<file path="config.mk">
export PLATFORM = ihp-sg13g2
export DESIGN_NAME = imem_fetch_ctrl
export DESIGN_NICKNAME = d
export VERILOG_FILES = /design/src/rtl/imem_fetch_ctrl.sv
export SDC_FILE = /design/constraint.sdc
export NUM_CORES = 1
export LEC_CHECK = 0
export ABC_AREA = 1
export BUFFER_PORTS_ARGS = -buffer_cell sg13g2_buf_2
export CORE_MARGIN = 20
export CORE_UTILIZATION = 23
export DETAILED_ROUTE_END_ITERATION = 8
export SYNTH_ARGS = -nofsm -noshare
export SYNTH_HDL_FRONTEND = slang
export SYNTH_SLANG_ARGS = --single-unit
</file>
<file path="constraint.sdc">
create_clock -name clk -period 3.54 [get_ports clk]
set_input_delay 0.354 -clock clk [delete_from_list [all_inputs] [get_ports clk]]
set_output_delay 0.354 -clock clk [all_outputs]
set_load 0.05 [all_outputs]
</file>
<file path="src/rtl/imem_fetch_ctrl.sv">
// Instruction fetch controller: walks a combinational-read instruction memory,
// presents fetched words over a valid/ready handshake, and honours redirects.
module imem_fetch_ctrl #(
  parameter logic [31:0] RESET_PC  = 32'h0000_0000,
  parameter int unsigned MEM_BYTES = 88
) (
  input  logic        clk,
  input  logic        rst_n,
  input  logic        start,
  output logic [31:0] inst_address,
  input  logic [31:0] instruction,
  input  logic        redirect_valid,
  input  logic [31:0] redirect_pc,
  output logic        out_valid,
  input  logic        out_ready,
  output logic [31:0] out_inst,
  output logic [31:0] out_pc,
  output logic        halted,
  output logic        fault,
  output logic [31:0] fetch_count
);

  localparam logic [31:0] LAST_PC = 32'(MEM_BYTES - 4);

  typedef enum logic [1:0] {
    IDLE  = 2'd0,
    RUN   = 2'd1,
    HALT  = 2'd2,
    FAULT = 2'd3
  } state_e;

  state_e      state_q, state_d;
  logic [31:0] pc_q, pc_d;
  logic        out_valid_q, out_valid_d;
  logic [31:0] out_inst_q, out_inst_d;
  logic [31:0] out_pc_q, out_pc_d;
  logic [31:0] fetch_count_q, fetch_count_d;

  always_comb begin
    state_d       = state_q;
    pc_d          = pc_q;
    out_valid_d   = out_valid_q;
    out_inst_d    = out_inst_q;
    out_pc_d      = out_pc_q;
    fetch_count_d = fetch_count_q;

    case (state_q)
      IDLE: begin
        if (start) begin
          pc_d    = RESET_PC;
          state_d = RUN;
        end
      end

      RUN, HALT: begin
        // A redirect flushes the held word even if the consumer accepts it this cycle.
        if (redirect_valid) begin
          out_valid_d = 1'b0;
          if (redirect_pc[1:0] != 2'b00) begin
            state_d = FAULT;
          end else if (redirect_pc > LAST_PC) begin
            pc_d    = redirect_pc;
            state_d = HALT;
          end else begin
            pc_d    = redirect_pc;
            state_d = RUN;
          end
        end else if (state_q == RUN && (!out_valid_q || out_ready)) begin
          out_inst_d    = instruction;
          out_pc_d      = pc_q;
          out_valid_d   = 1'b1;
          fetch_count_d = fetch_count_q + 32'd1;
          pc_d          = pc_q + 32'd4;
          if (pc_q >= LAST_PC) begin
            state_d = HALT;
          end
        end else if (out_valid_q && out_ready) begin
          out_valid_d = 1'b0;
        end
      end

      FAULT: begin
        out_valid_d = 1'b0;
      end

      default: begin
        state_d     = IDLE;
        out_valid_d = 1'b0;
      end
    endcase
  end

  always_ff @(posedge clk or negedge rst_n) begin
    if (!rst_n) begin
      state_q       <= IDLE;
      pc_q          <= RESET_PC;
      out_valid_q   <= 1'b0;
      out_inst_q    <= 32'h0;
      out_pc_q      <= 32'h0;
      fetch_count_q <= 32'h0;
    end else begin
      state_q       <= state_d;
      pc_q          <= pc_d;
      out_valid_q   <= out_valid_d;
      out_inst_q    <= out_inst_d;
      out_pc_q      <= out_pc_d;
      fetch_count_q <= fetch_count_d;
    end
  end

  assign inst_address = pc_q;
  assign out_valid    = out_valid_q;
  assign out_inst     = out_inst_q;
  assign out_pc       = out_pc_q;
  assign fetch_count  = fetch_count_q;
  assign halted       = (state_q == HALT);
  assign fault        = (state_q == FAULT);

endmodule

</file>
### After elaboration in Yosys (flattened, before gate mapping)

Cells that the tools add are included.
W data, S select, Z words.

* register bits: 131
* output and inout bits: 131
* word-level logic and storage cells: 48

* add/subtract/negate cells: 2
* order comparisons: 2
* eq/ne operators: 8
* mux-type cells: 16
* bitwise logic cells: 1
* reductions and logical operators: 13

Operators with widths (number)
* $mux W32: 4
* $pmux W32 S2: 1
* $add A32 B1 Y32 const B: 1
* $add A32 B3 Y32 const B: 1
* $ge A32 B7 Y1 const B: 1
* $gt A32 B7 Y1 const B: 1
* $mux W2: 6
* $ne A3 B3 Y1 const B: 3
* $reduce_and A4 Y1: 2
* $reduce_bool A2 Y1: 3
* $eq A2 B2 Y1 const B: 2
* $ne A4 B4 Y1 const B: 1
* $pmux W2 S2: 1
* $mux W1: 3
* $reduce_and A3 Y1: 1
* $eq A2 B1 Y1 const B: 1
* $logic_and A1 B1 Y1: 2
* $logic_not A2 Y1: 1
* $ne A2 B2 Y1 const B: 1
* $pmux W1 S2: 1
* $reduce_and A2 Y1: 1
* $reduce_or A2 Y1: 1
* $logic_not A1 Y1: 1
* $logic_or A1 B1 Y1: 1
* $not A1 Y1: 1

### Logic depth before layout (Yosys ltp)

Gate-level depths: netlist (run 1).

* depth after elaboration: 6
* depth in mapped cells: 23
* mapped depth without buffers: 23

### Worst setup path before layout (run 1)

Ideal clock, no wire load.

* path type: input port to flip-flop
* start point: in out_ready
* end point: reg fetch_count_q[30], in the netlist fetch_count[30]
* setup time: 0.130 ns
* data arrival time: 2.298 ns
* data required time: 3.410 ns
* path slack: 1.113 ns
* stages on the path: 22
* path through: inv_1 -> a21oi_2 -> nand2_1 -> or2_1 -> nor2b_2 -> nand2_2 -> nor3_2 -> nand2_2 -> nor2b_2 -> nand3_1 -> inv_2 -> nand3_1 -> nor2_2 -> and3_2 -> nand2_2 -> nor2b_2 -> nand3_1 -> inv_1 -> nand2_1 -> nor2b_2 -> nand2_1 -> xnor2_1

* longest elaborated chain between the ends: 3

RTL lines
* from (decl): RTL line 15 `input logic out_ready,`
* $logic_or A1 B1 Y1: RTL line 68 `end else if (state_q == RUN && (!out_valid_q || out_ready)) begin`
* $logic_and A1 B1 Y1: RTL line 68
* $reduce_and A3 Y1 (no source line)
* to (signal assigned): RTL line 107 `fetch_count_q <= fetch_count_d;`
* to (decl): RTL line 37 `logic [31:0] fetch_count_q, fetch_count_d;`

No other way between the ends.
A chain may end at the register's enable or synchronous reset.

### Worst setup path after layout (run 1)

* start point: reg pc_q[3], in the netlist inst_address[3]
* end point: reg pc_q[30], in the netlist inst_address[30]

* longest elaborated chain between the ends: 4

RTL lines
* from (decl): RTL line 33 `logic [31:0] pc_q, pc_d;`
* from (signal assigned): RTL line 103 `pc_q <= pc_d;`
* $add A32 B3 Y32: RTL line 73 `pc_d = pc_q + 32'd4;`
* $mux W32: RTL line 68
* $mux W32: RTL line 57 `if (redirect_valid) begin`
* $pmux W32 S2: RTL line 47 `case (state_q)`

No other way between the ends. The select of a mux whose other input is x is not followed.

==> results of run 1 <==
power by group:
part	switching (mW)	internal [mW]	total, mW
Combinational	1.78	0.735	2.52
Clock	0.567	1.34	1.91
Sequential	0.245	2.79	3.03
Total	2.60	4.86	7.46
metrics by stage:
step / hold slack, ns / cells / utilization [%] / instance area (um^2) / setup slack (ns)
floorplan: 0.3005 / 597 / - / 10790 / 1.113
global placement: 0.2755 / 828 / 28.04 / 12820 / 0.8944
detailed placement: 0.2745 / 828 / 28.04 / 12820 / 0.8105
CTS: 0.1335 / 880 / 31.37 / 14340 / 0.8688
global route: 0.1257 / 880 / 31.37 / 14340 / 0.5795
finish: 0.1748 / 880 / 31.37 / 14340 / 0.8592
path summary, 6_finish.rpt:
kind | from | endpoint | slack (ns) | cells after the start
worst max-delay path | inst_address[3] | inst_address[30] | 0.86 | 16
worst min-delay path | instruction[0] | out_inst[0] | 0.17 | 2
worst max register to register | inst_address[3] | inst_address[30] | 0.86 | 16
worst min register to register | fetch_count[31] | fetch_count[31] | 0.28 | 1
max in group asynchronous | rst_n | out_pc[4] | 2.35 | 5
min in group asynchronous | rst_n | inst_address[26] | 0.36 | 2
layout make-up:
type,instances,share of cell area (%)
sequential,131,44.74
timing repair buffer,254,15.37
clock inverter,3,0.1139
multi-input combinational,374,26.64
clock buffer,49,10.49
inverter,69,2.644
sequential cells by signal (all words and copies together) (netlist names):
register / cells
fetch_count: 32
inst_address: 32
out_inst: 32
out_pc: 32
out_valid: 1
state_q: 2
cell families after synthesis:
kind of cell	after synthesis
buf+inv	92
mux	32
simple gates	202
flops	131
compound gates	117
xor+xnor	23
cell usage after synthesis (9+ instances only):
master and count:
a21oi_1 41, a22oi_1 28, inv_1 67, dfrbpq_1 131, buf_1 21, o21ai_1 43, nand3_1 36, nand2_1 83
nor4_1 11, nand4_1 15, nor2_1 23, xnor2_1 14, xor2_1 9, mux2_1 32
per-layer routing:
| metal | part of all wire, % | track usage, % | routed length [um] | vias up |
|---|---|---|---|---|
| Metal3 | 47 | 9.780 | 14090 | 119 |
| Metal4 | 3.3 | 0.05306 | 997 | 0 |
| Metal1 | - | - | - | 2709 |
| Metal5 | 0 | 0 | 0 | - |
| Metal2 | 50 | 14.58 | 15180 | 2488 |
==> results.ini, run 1 <==
[status]
failed_checks = fanout limit
outcome = finished with violations

[setup_path]
cp_slowest_cell = nand4_1
critical_path.most_common_cell = nor3_2
setup_crit_start_kind = register
timing.critical_path.slowest_cell_delay_ns = 0.25
worst-endpoint-required_ns = 3.78
worstPathCellList = nand2_2 -> nor2b_2 -> nand4_1 -> nor3_2 -> nand4_1 -> nor3_2 -> nand4_1 -> nor3_2 -> nand4_1 -> nor3_2 -> nand3_1 -> nor3_2 -> inv_1 -> nand2_1 -> nand3_1 -> a22oi_1
cp.buffers_inverters = 1
crit_path_end_kind = register
critical_path_peak_fanout = 4
critPathTopFamily = simple AND/OR/NAND/NOR gates
critical_setup_path_class = register to register
timing.critical_path.arrival_ns = 2.92

[cts]
cts_tree = done
post_cts.resized_instances = 0
clock_net_sink_count = 131
clock_tree.root_cell = buf_8
post-cts-setup-buffer-count = 0
htree_levels = 5
clkTransAtPathRegs_ns = 0.03
hold_buffers = 0
numCtsBuffers = 49
insertion_delay_to_the_later_sink_of_the_worst_skew_pair_ns = 0.37
ctsLongestPathBuffers = 3

[sta]
setup_viol = 0
fanout_violations = 1
finalWorstPathRequiredPeriod_ns = 2.681
timing_hold_violations_final = 0
peak_freq_mhz = 373.0
final_min_period_over_clock_period_pct = 75.73
finClkSkew_ns = 0.01135
final.setup.tns_ns = 0
grt_setup_unrepaired = no
worst_slew_margin_rel_pct = 82.60
worst-slew-pin-transition_ns = 0.4362
final-max-slew-violation-count = 0

[synthesis]
cell_type_with_the_largest_total_area_after_synthesis = dfrbpq_1
synth_top_area_share_pct = 59.46
synth-xor-area-share_pct = 3.093
synthesized_area_fraction_occupied_by_and_or_nand_nor_cells_pct = 16.42
synth_comb_area_leader = simple AND/OR/NAND/NOR gates
synth.top_cells.by_area = dfrbpq_1, nand2_1, mux2_1
distinct_cell_type_count_of_the_synthesized_netlist = 30
yosys_warnings = 1
postSynthRegisterBits = 131
synthCells = 597
yosys-mux-area-fraction_pct = 5.380
synth_area_mm2 = 0.01079
part_of_the_yosys_area_used_for_sequential_elements_pct = 59.46
synth_compound_area_share_pct = 10.50
synth_area_per_cell_um2 = 18.08
mappedNetlistNets = 666
postSynth.topFlopCell = dfrbpq_1

[placed_design]
place.port_buffers = 199
gp_routability_congestion = 0.5529
dp_hpwl_mm = 24.53

[drt]
routed_via_density = 6.041
num_vias = 5316
drt_pass1_iterations = 4
wirelength_mm = 30.26
detail_route.drc_violations = 0
detailedRoute.firstIterationViolations = 316
antenna_left = 0
drt-wirelength-per-cell_um = 34.39

[cells_and_area]
commonest_cells_after_routing_fill_and_taps_aside = buf_2, dfrbpq_1, nand2_1
fillers = 3034
area_growth_syn_to_layout_pct = 32.88
multi_input_gate_area_in_the_final_layout_mm2 = 0.003821
antenna_cells_inserted = 0
mostFrequentLayoutCell = buf_2
area_of_all_sequential_standard_cells_mm2 = 0.006418
fraction_of_final_layout_cells_sized_beyond_drive_strength_1_pct = 30.68
final_nets = 948

[floorplanning]
fp.dieArea_mm2 = 0.06586
floorplan.initialDensity_pct = 23.61
placementRows = 56
fp.dieW_um = 256.6
core_mm2 = 0.04572
dieHeight_um = 256.6
taps = 0
io_pins = 200

[grt]
grt_antenna_before_repair = 0
first_global_vias = 5446
globalRouteTotalUtil_pct = 5.979
grt_first_pass_wirelength_mm = 42.88
grt_start_max_net_pins = 17
grt-ovfl-total = 0

[min_path]
min-delay-path-class = input port to register

[power_and_ir_drop]
total_leakage_power_nw = 2051
finalPower_mw = 7.462
ir_drop_mv = 15.68
power-per-cell-area_mw_per_mm2 = 520.3

[flow_run]
cap_viol_max_count = 0

Note: power is estimated with default switching activity, not from simulation.
==> run 2: changes to the inputs <==
Clock period 3.54 ns to 2.7 ns, I/O delays scaled along.
==> run 2 against run 1 <==
The flow still finishes with violations (fanout limit). Combinational power up 31%. Wire length about the same. Core utilization up 0.26 points. Global-route usage about the same. Power up 31%. Clock skew down 0.0059 ns. First-iteration DRC count down 22%.
==> results.ini, run 2 (synthesized netlist as in run 1, its figures left out) <==
[sta]
setup_viol = 0  ; unchanged
finClkSkew_ns = 0.005485  ; was 0.01135 ns
worst_slew_margin_rel_pct = 87.06  ; was 82.60%
post_route_worst_hold_slack_ns = 0.09582  ; was 0.1748 ns
final-max-slew-violation-count = 0  ; unchanged
final.setup.tns_ns = 0  ; unchanged
peak_freq_mhz = 405.8  ; was 373.0 MHz
worst-slew-pin-transition_ns = 0.3244  ; was 0.4362 ns
finalWorstPathRequiredPeriod_ns = 2.465  ; was 2.681 ns
grt_setup_unrepaired = yes  ; was no
fanout_violations = 1  ; unchanged
final_min_period_over_clock_period_pct = 91.28  ; was 75.73%
timing_hold_violations_final = 0  ; unchanged

[grt]
first_global_vias = 5595  ; was 5446
grt-ovfl-total = 0  ; unchanged
globalRouteTotalUtil_pct = 5.991  ; was 5.979%
grt_first_pass_wirelength_mm = 43.31  ; was 42.88 mm
grt_start_max_net_pins = 17  ; unchanged
grt_antenna_before_repair = 0  ; unchanged

[setup_path]
register_to_register_setup_slack_ns = 0.24  ; was 0.86 ns
cp_slowest_cell = dfrbpq_1  ; was nand4_1
worst-endpoint-required_ns = 2.94  ; was 3.78 ns
cp-startpoint = state_q[1]  ; was inst_address[3]
critical_setup_path_class = register to register  ; unchanged
count_of_cells_along_the_worst_register_to_register_path = 23  ; was 16
r2r-start = state_q[1]  ; was inst_address[3]
setup_crit_start_kind = register  ; unchanged
worst_r2r_endpoint = fetch_count[30]  ; was inst_address[30]
critical_path.most_common_cell = nand2_2  ; was nor3_2
worstPathCellList = inv_2 -> nand2_1 -> a21oi_2 -> nand2_2 -> or2_1 -> nor2b_2 -> nand2_2 -> nor3_2 -> nand2_2 -> nor2b_2 -> nand3_1 -> inv_2 -> nand3_1 -> nor2_2 -> and3_2 -> nand2_2 -> nor2b_2 -> nand3_1 -> inv_1 -> nand2_2 -> nor2b_2 -> nand2_1 -> xnor2_1  ; was nand2_2 -> nor2b_2 -> nand4_1 -> nor3_2 -> nand4_1 -> nor3_2 -> nand4_1 -> nor3_2 -> nand4_1 -> nor3_2 -> nand3_1 -> nor3_2 -> inv_1 -> nand2_1 -> nand3_1 -> a22oi_1
timing.critical_path.arrival_ns = 2.71  ; was 2.92 ns
critical_path_peak_fanout = 4  ; unchanged
timing.critical_path.slowest_cell_delay_ns = 0.20  ; was 0.25 ns
crit_path_end_kind = register  ; unchanged

[min_path]
worstHoldStart = instruction[1]  ; was instruction[0]
whs_endpoint = out_inst[1]  ; was out_inst[0]
hold-path-cell-count = 2  ; unchanged
min-delay-path-class = input port to register  ; unchanged

[floorplanning]
fp.dieW_um = 256.6  ; unchanged
floorplan.initialDensity_pct = 23.61  ; unchanged
fp.dieArea_mm2 = 0.06586  ; unchanged
core_mm2 = 0.04572  ; unchanged
placementRows = 56  ; unchanged
taps = 0  ; unchanged
dieHeight_um = 256.6  ; unchanged
io_pins = 200  ; unchanged

[cells_and_area]
area_growth_syn_to_layout_pct = 33.97  ; was 32.88%
final_util_pct = 31.63  ; was 31.37%
antenna_cells_inserted = 0  ; unchanged
mostFrequentLayoutCell = buf_2  ; unchanged
fraction_of_final_layout_cells_sized_beyond_drive_strength_1_pct = 30.65  ; was 30.68%
final_nets = 962  ; was 948
commonest_cells_after_routing_fill_and_taps_aside = buf_2, dfrbpq_1, nand2_1  ; unchanged

[cts]
clkTransAtPathRegs_ns = 0.03  ; about the same
clock_tree.root_cell = buf_8  ; unchanged
insertion_delay_to_the_later_sink_of_the_worst_skew_pair_ns = 0.37  ; about the same
cts_tree = done  ; unchanged
ctsLongestPathBuffers = 3  ; unchanged
clock_net_sink_count = 131  ; unchanged
hold_buffers = 0  ; unchanged
numCtsBuffers = 49  ; unchanged
htree_levels = 5  ; unchanged

[placed_design]
dp_hpwl_mm = 24.48  ; was 24.53 mm
place.port_buffers = 199  ; unchanged
gp_routability_congestion = 0.5485  ; was 0.5529

[drt]
routed_via_density = 6.020  ; was 6.041
drt_pass1_iterations = 4  ; unchanged
wirelength_mm = 30.25  ; was 30.26 mm
detailedRoute.firstIterationViolations = 248  ; was 316
drt-wirelength-per-cell_um = 33.84  ; was 34.39 um
num_vias = 5382  ; was 5316
detail_route.drc_violations = 0  ; unchanged
antenna_left = 0  ; unchanged

[power_and_ir_drop]
power-per-cell-area_mw_per_mm2 = 676.5  ; was 520.3 mW/mm^2
finalPower_mw = 9.782  ; was 7.462 mW
total_leakage_power_nw = 2051  ; about the same
ir_drop_mv = 10.70  ; was 15.68 mV

[status]
failed_checks = fanout limit  ; unchanged
outcome = finished with violations  ; unchanged

[flow_run]
cap_viol_max_count = 0  ; unchanged

## run 2: changes by cell type in the layout (fill, tap and decap cells not counted), sizes merged
cell / before / now
buf: 303 / 317
## run 2: layer usage
metal   global-route usage [%]  vias to the layer above  wire [um]
Metal4                  0.2122                        3        901
Metal2                   14.15                     2510      15200
Metal1                       -                     2740          -
Metal3                   10.03                      129      14140
Metal5                       0                        -         13
## run 2: power by group
part / switching [mW] / internal [mW]
registers: 0.331 / 3.66
logic: 2.33 / 0.969
clock network: 0.738 / 1.76
total: 3.40 / 6.38
## run 2: what timing repair did
item | 4_1_cts | 5_1_grt
setup buffers | 0 | 9
endpoints found under the setup margin | 0 | 6
resized for setup | 0 | 2
## run 2: how the worst max path moves through the flow
stage | to | slack [ns]
2_1_floorplan | fetch_count[30] | 0.29
3_3_place_gp | fetch_count[30] | 0.13
3_5_place_dp | fetch_count[30] | 0.07
4_1_cts | fetch_count[30] | 0.10
5_1_grt | fetch_count[30] | -0.05
6_report | fetch_count[30] | 0.24
## run 2: area by class of cell
type,instances,area [um^2]
sequential,131,6418
inverter,69,379.2
timing repair buffer,268,2315
multi-input combinational,374,3828
fill,2994,31260
clock inverter,3,16.33
clock buffer,49,1504
## run 2: worst max-delay path, delay by kind of cell (launching register included)
kind	cells	cell delay [ns]
xor gates and xnor gates	1	0.09
DFF	1	0.20
and+or+nand+nor	18	1.77
buffers and inverters	3	0.19
AOI/OAI and AO/OA	1	0.09
## run 2: metrics by stage
stage	setup slack, ns	std cells	cell area [um^2]
finish	0.2354	894	14460
global route	-0.04731	894	14460
CTS	0.1038	885	14380
detailed placement	0.07339	833	12860
global placement	0.1260	833	12860
floorplan	0.2924	597	10790
==> run 3: changes to the inputs <==
Settings changed: MAX_ROUTING_LAYER set to Metal4, RECOVER_POWER set to 50.
==> run 3 against run 2 <==
The flow still finishes with violations (fanout limit). Register-to-register slack hardly changed. Clock power is essentially flat. Combinational power barely moved. Cell area about the same. Critical path depth is the same. Via count shrank 0.24%. Hold slack worse by 0.00072 ns. Non-clock buffer count is the same. Critical path type unchanged. Largest cell class unchanged. Highest routed layer is now Metal4.
==> results.ini, run 3 (synthesized netlist as in run 1, its figures left out) <==
[drt]
wirelength_mm = 30.18  ; was 30.25 mm
maxUsedRoutingLayer = Metal4  ; was Metal5
antenna_left = 0  ; unchanged
detail_route.drc_violations = 0  ; unchanged
drt_pass1_iterations = 4  ; unchanged
routed_via_density = 6.006  ; was 6.020
routed_metal3_length_mm = 14.15  ; was 14.14 mm
num_vias = 5369  ; was 5382
metal4_length_mm = 1.137  ; was 901 um
detail_route.wirelength.metal2_mm = 14.90  ; was 15.20 mm
drt-wirelength-per-cell_um = 33.76  ; was 33.84 um
detailedRoute.firstIterationViolations = 212  ; was 248

[cts]
clkTransAtPathRegs_ns = 0.03  ; about the same
insertion_delay_to_the_later_sink_of_the_worst_skew_pair_ns = 0.37  ; about the same
clock_net_sink_count = 131  ; unchanged
htree_levels = 5  ; unchanged
clock_tree.root_cell = buf_8  ; unchanged
numCtsBuffers = 49  ; unchanged
cts_tree = done  ; unchanged
hold_buffers = 0  ; unchanged
ctsLongestPathBuffers = 3  ; unchanged

[sta]
finClkSkew_ns = 0.005114  ; was 0.005485 ns
worst_slew_margin_rel_pct = 86.45  ; was 87.06%
final_min_period_over_clock_period_pct = 91.17  ; was 91.28%
timing_hold_violations_final = 0  ; unchanged
fanout_violations = 1  ; unchanged
worst-slew-pin-transition_ns = 0.3398  ; was 0.3244 ns
grt_setup_unrepaired = yes  ; unchanged
final-max-slew-violation-count = 0  ; unchanged
finalWorstPathRequiredPeriod_ns = 2.462  ; was 2.465 ns
peak_freq_mhz = 406.2  ; was 405.8 MHz
final.setup.tns_ns = 0  ; unchanged
setup_viol = 0  ; unchanged

[flow_run]
cap_viol_max_count = 0  ; unchanged

[power_and_ir_drop]
power-per-cell-area_mw_per_mm2 = 676.1  ; was 676.5 mW/mm^2
total_leakage_power_nw = 2051  ; about the same
p_sw_mw = 3.391  ; was 3.398 mW
p_clk_share_pct = 25.5  ; about the same
ir_drop_mv = 10.61  ; was 10.70 mV
cell_internal_pwr_mw = 6.382  ; about the same
power.switching_fraction_pct = 34.69  ; was 34.74%
pwr-share-comb_pct = 33.7  ; about the same
register_share_of_total_power_pct = 40.8  ; about the same

[floorplanning]
fp.dieArea_mm2 = 0.06586  ; unchanged
core_mm2 = 0.04572  ; unchanged
floorplan.initialDensity_pct = 23.61  ; unchanged
dieHeight_um = 256.6  ; unchanged
taps = 0  ; unchanged
io_pins = 200  ; unchanged
placementRows = 56  ; unchanged
fp.dieW_um = 256.6  ; unchanged

[grt]
grt-ovfl-total = 0  ; unchanged
grt_start_max_net_pins = 17  ; unchanged
first_global_vias = 5617  ; was 5595
grt_first_pass_wirelength_mm = 43.41  ; was 43.31 mm
globalRouteTotalUtil_pct = 8.310  ; was 5.991%
grt_antenna_before_repair = 0  ; unchanged

[setup_path]
cp.buffers_inverters = 3  ; unchanged
critical_path.most_common_cell = nand2_2  ; unchanged
worst-endpoint-required_ns = 2.94  ; about the same
crit_path_end_kind = register  ; unchanged
critical_setup_path_class = register to register  ; unchanged
timing.critical_path.arrival_ns = 2.71  ; about the same
critical_path_peak_fanout = 4  ; unchanged
setup_crit_start_kind = register  ; unchanged
cp_slowest_cell = dfrbpq_1  ; unchanged
worstPathCellList = inv_2 -> nand2_1 -> a21oi_2 -> nand2_2 -> or2_1 -> nor2b_2 -> nand2_2 -> nor3_2 -> nand2_2 -> nor2b_2 -> nand3_1 -> inv_2 -> nand3_1 -> nor2_2 -> and3_2 -> nand2_2 -> nor2b_2 -> nand3_1 -> inv_1 -> nand2_2 -> nor2b_2 -> nand2_1 -> xnor2_1  ; unchanged
critPathTopFamily = simple AND/OR/NAND/NOR gates  ; unchanged
timing.critical_path.slowest_cell_delay_ns = 0.21  ; was 0.20 ns

[status]
failed_checks = fanout limit  ; unchanged
outcome = finished with violations  ; unchanged

[cells_and_area]
area_growth_syn_to_layout_pct = 33.96  ; was 33.97%
fillers = 2995  ; was 2994
mostFrequentLayoutCell = buf_2  ; unchanged
antenna_cells_inserted = 0  ; unchanged
multi_input_gate_area_in_the_final_layout_mm2 = 0.003828  ; unchanged
final_nets = 962  ; unchanged
commonest_cells_after_routing_fill_and_taps_aside = buf_2, dfrbpq_1, nand2_1  ; unchanged
area_of_all_sequential_standard_cells_mm2 = 0.006418  ; unchanged
fraction_of_final_layout_cells_sized_beyond_drive_strength_1_pct = 30.54  ; was 30.65%
final_design_area_no_fill_mm2 = 0.01446  ; about the same

[min_path]
min-delay-path-class = input port to register  ; unchanged

[placed_design]
gp_routability_congestion = 0.6835  ; was 0.5485
dp_hpwl_mm = 24.48  ; unchanged
place.port_buffers = 199  ; unchanged
placed_cell_area_mm2 = 0.01286  ; unchanged

-- run 3: changes by cell type in the layout (fill, tap and decap cells not counted) --
cell and delta:
buf_1 +1, buf_2 -1
-- run 3: repair_timing --
action,in CTS,in global routing
setup endpoints to repair,0,6
endpoints found under the hold margin,0,0
gates resized for setup,0,2
setup buffers,0,9
-- run 3: path summary, 6_finish.rpt --
kind                            cells after the start  slack, ns       startpoint               to
worst max-delay path                               23       0.24       state_q[1]  fetch_count[30]
worst min-delay path                                2        0.1   instruction[1]      out_inst[1]
worst max register to register                     23       0.24       state_q[1]  fetch_count[30]
worst min register to register                      1       0.29  fetch_count[31]  fetch_count[31]
max in group asynchronous                           4       1.69            rst_n   fetch_count[8]
min in group asynchronous                           1       0.26            rst_n     out_inst[20]
-- run 3: layout make-up --
cell class              count  share of cell area [%]
multi-input cells         374                   26.48
repair buffers            268                   16.00
flip-flops and latches    131                   44.38
clock inverters             3                  0.1129
clock buffers              49                   10.40
inverters                  69                   2.623
-- run 3: stage by stage --
| stage | setup slack, ns | power [mW] | cells | hold WS [ns] | util [%] |
|---|---|---|---|---|---|
| 2_1_floorplan | 0.2924 | 6.134 | 597 | 0.3005 | - |
| 5_1_grt | -0.04708 | 10.24 | 894 | 0.05722 | 31.62 |
| 3_5_place_dp | 0.07339 | 7.325 | 833 | 0.2787 | 28.12 |
| 6_report | 0.2384 | 9.775 | 894 | 0.09510 | 31.62 |
| 4_1_cts | 0.1038 | 9.858 | 885 | 0.06489 | 31.45 |
| 3_3_place_gp | 0.1260 | 7.315 | 833 | 0.2750 | 28.12 |
-- run 3: per-layer routing --
metal,up-vias,track usage (%)
Metal5,-,-
Metal4,0,0.2122
Metal3,126,10.05
Metal2,2503,14.19
Metal1,2740,-
-- run 3: power by group through the flow --
stage | Combinational (mW) | Clock [mW] | Sequential (mW)
after floorplan | 1.08 | 0 | 5.05
after global placement | 3.33 | 0 | 3.98
after detailed placement | 3.31 | 0 | 4.01
after CTS | 3.33 | 2.53 | 4.00
after global routing | 3.55 | 2.63 | 4.05
final | 3.29 | 2.50 | 3.99
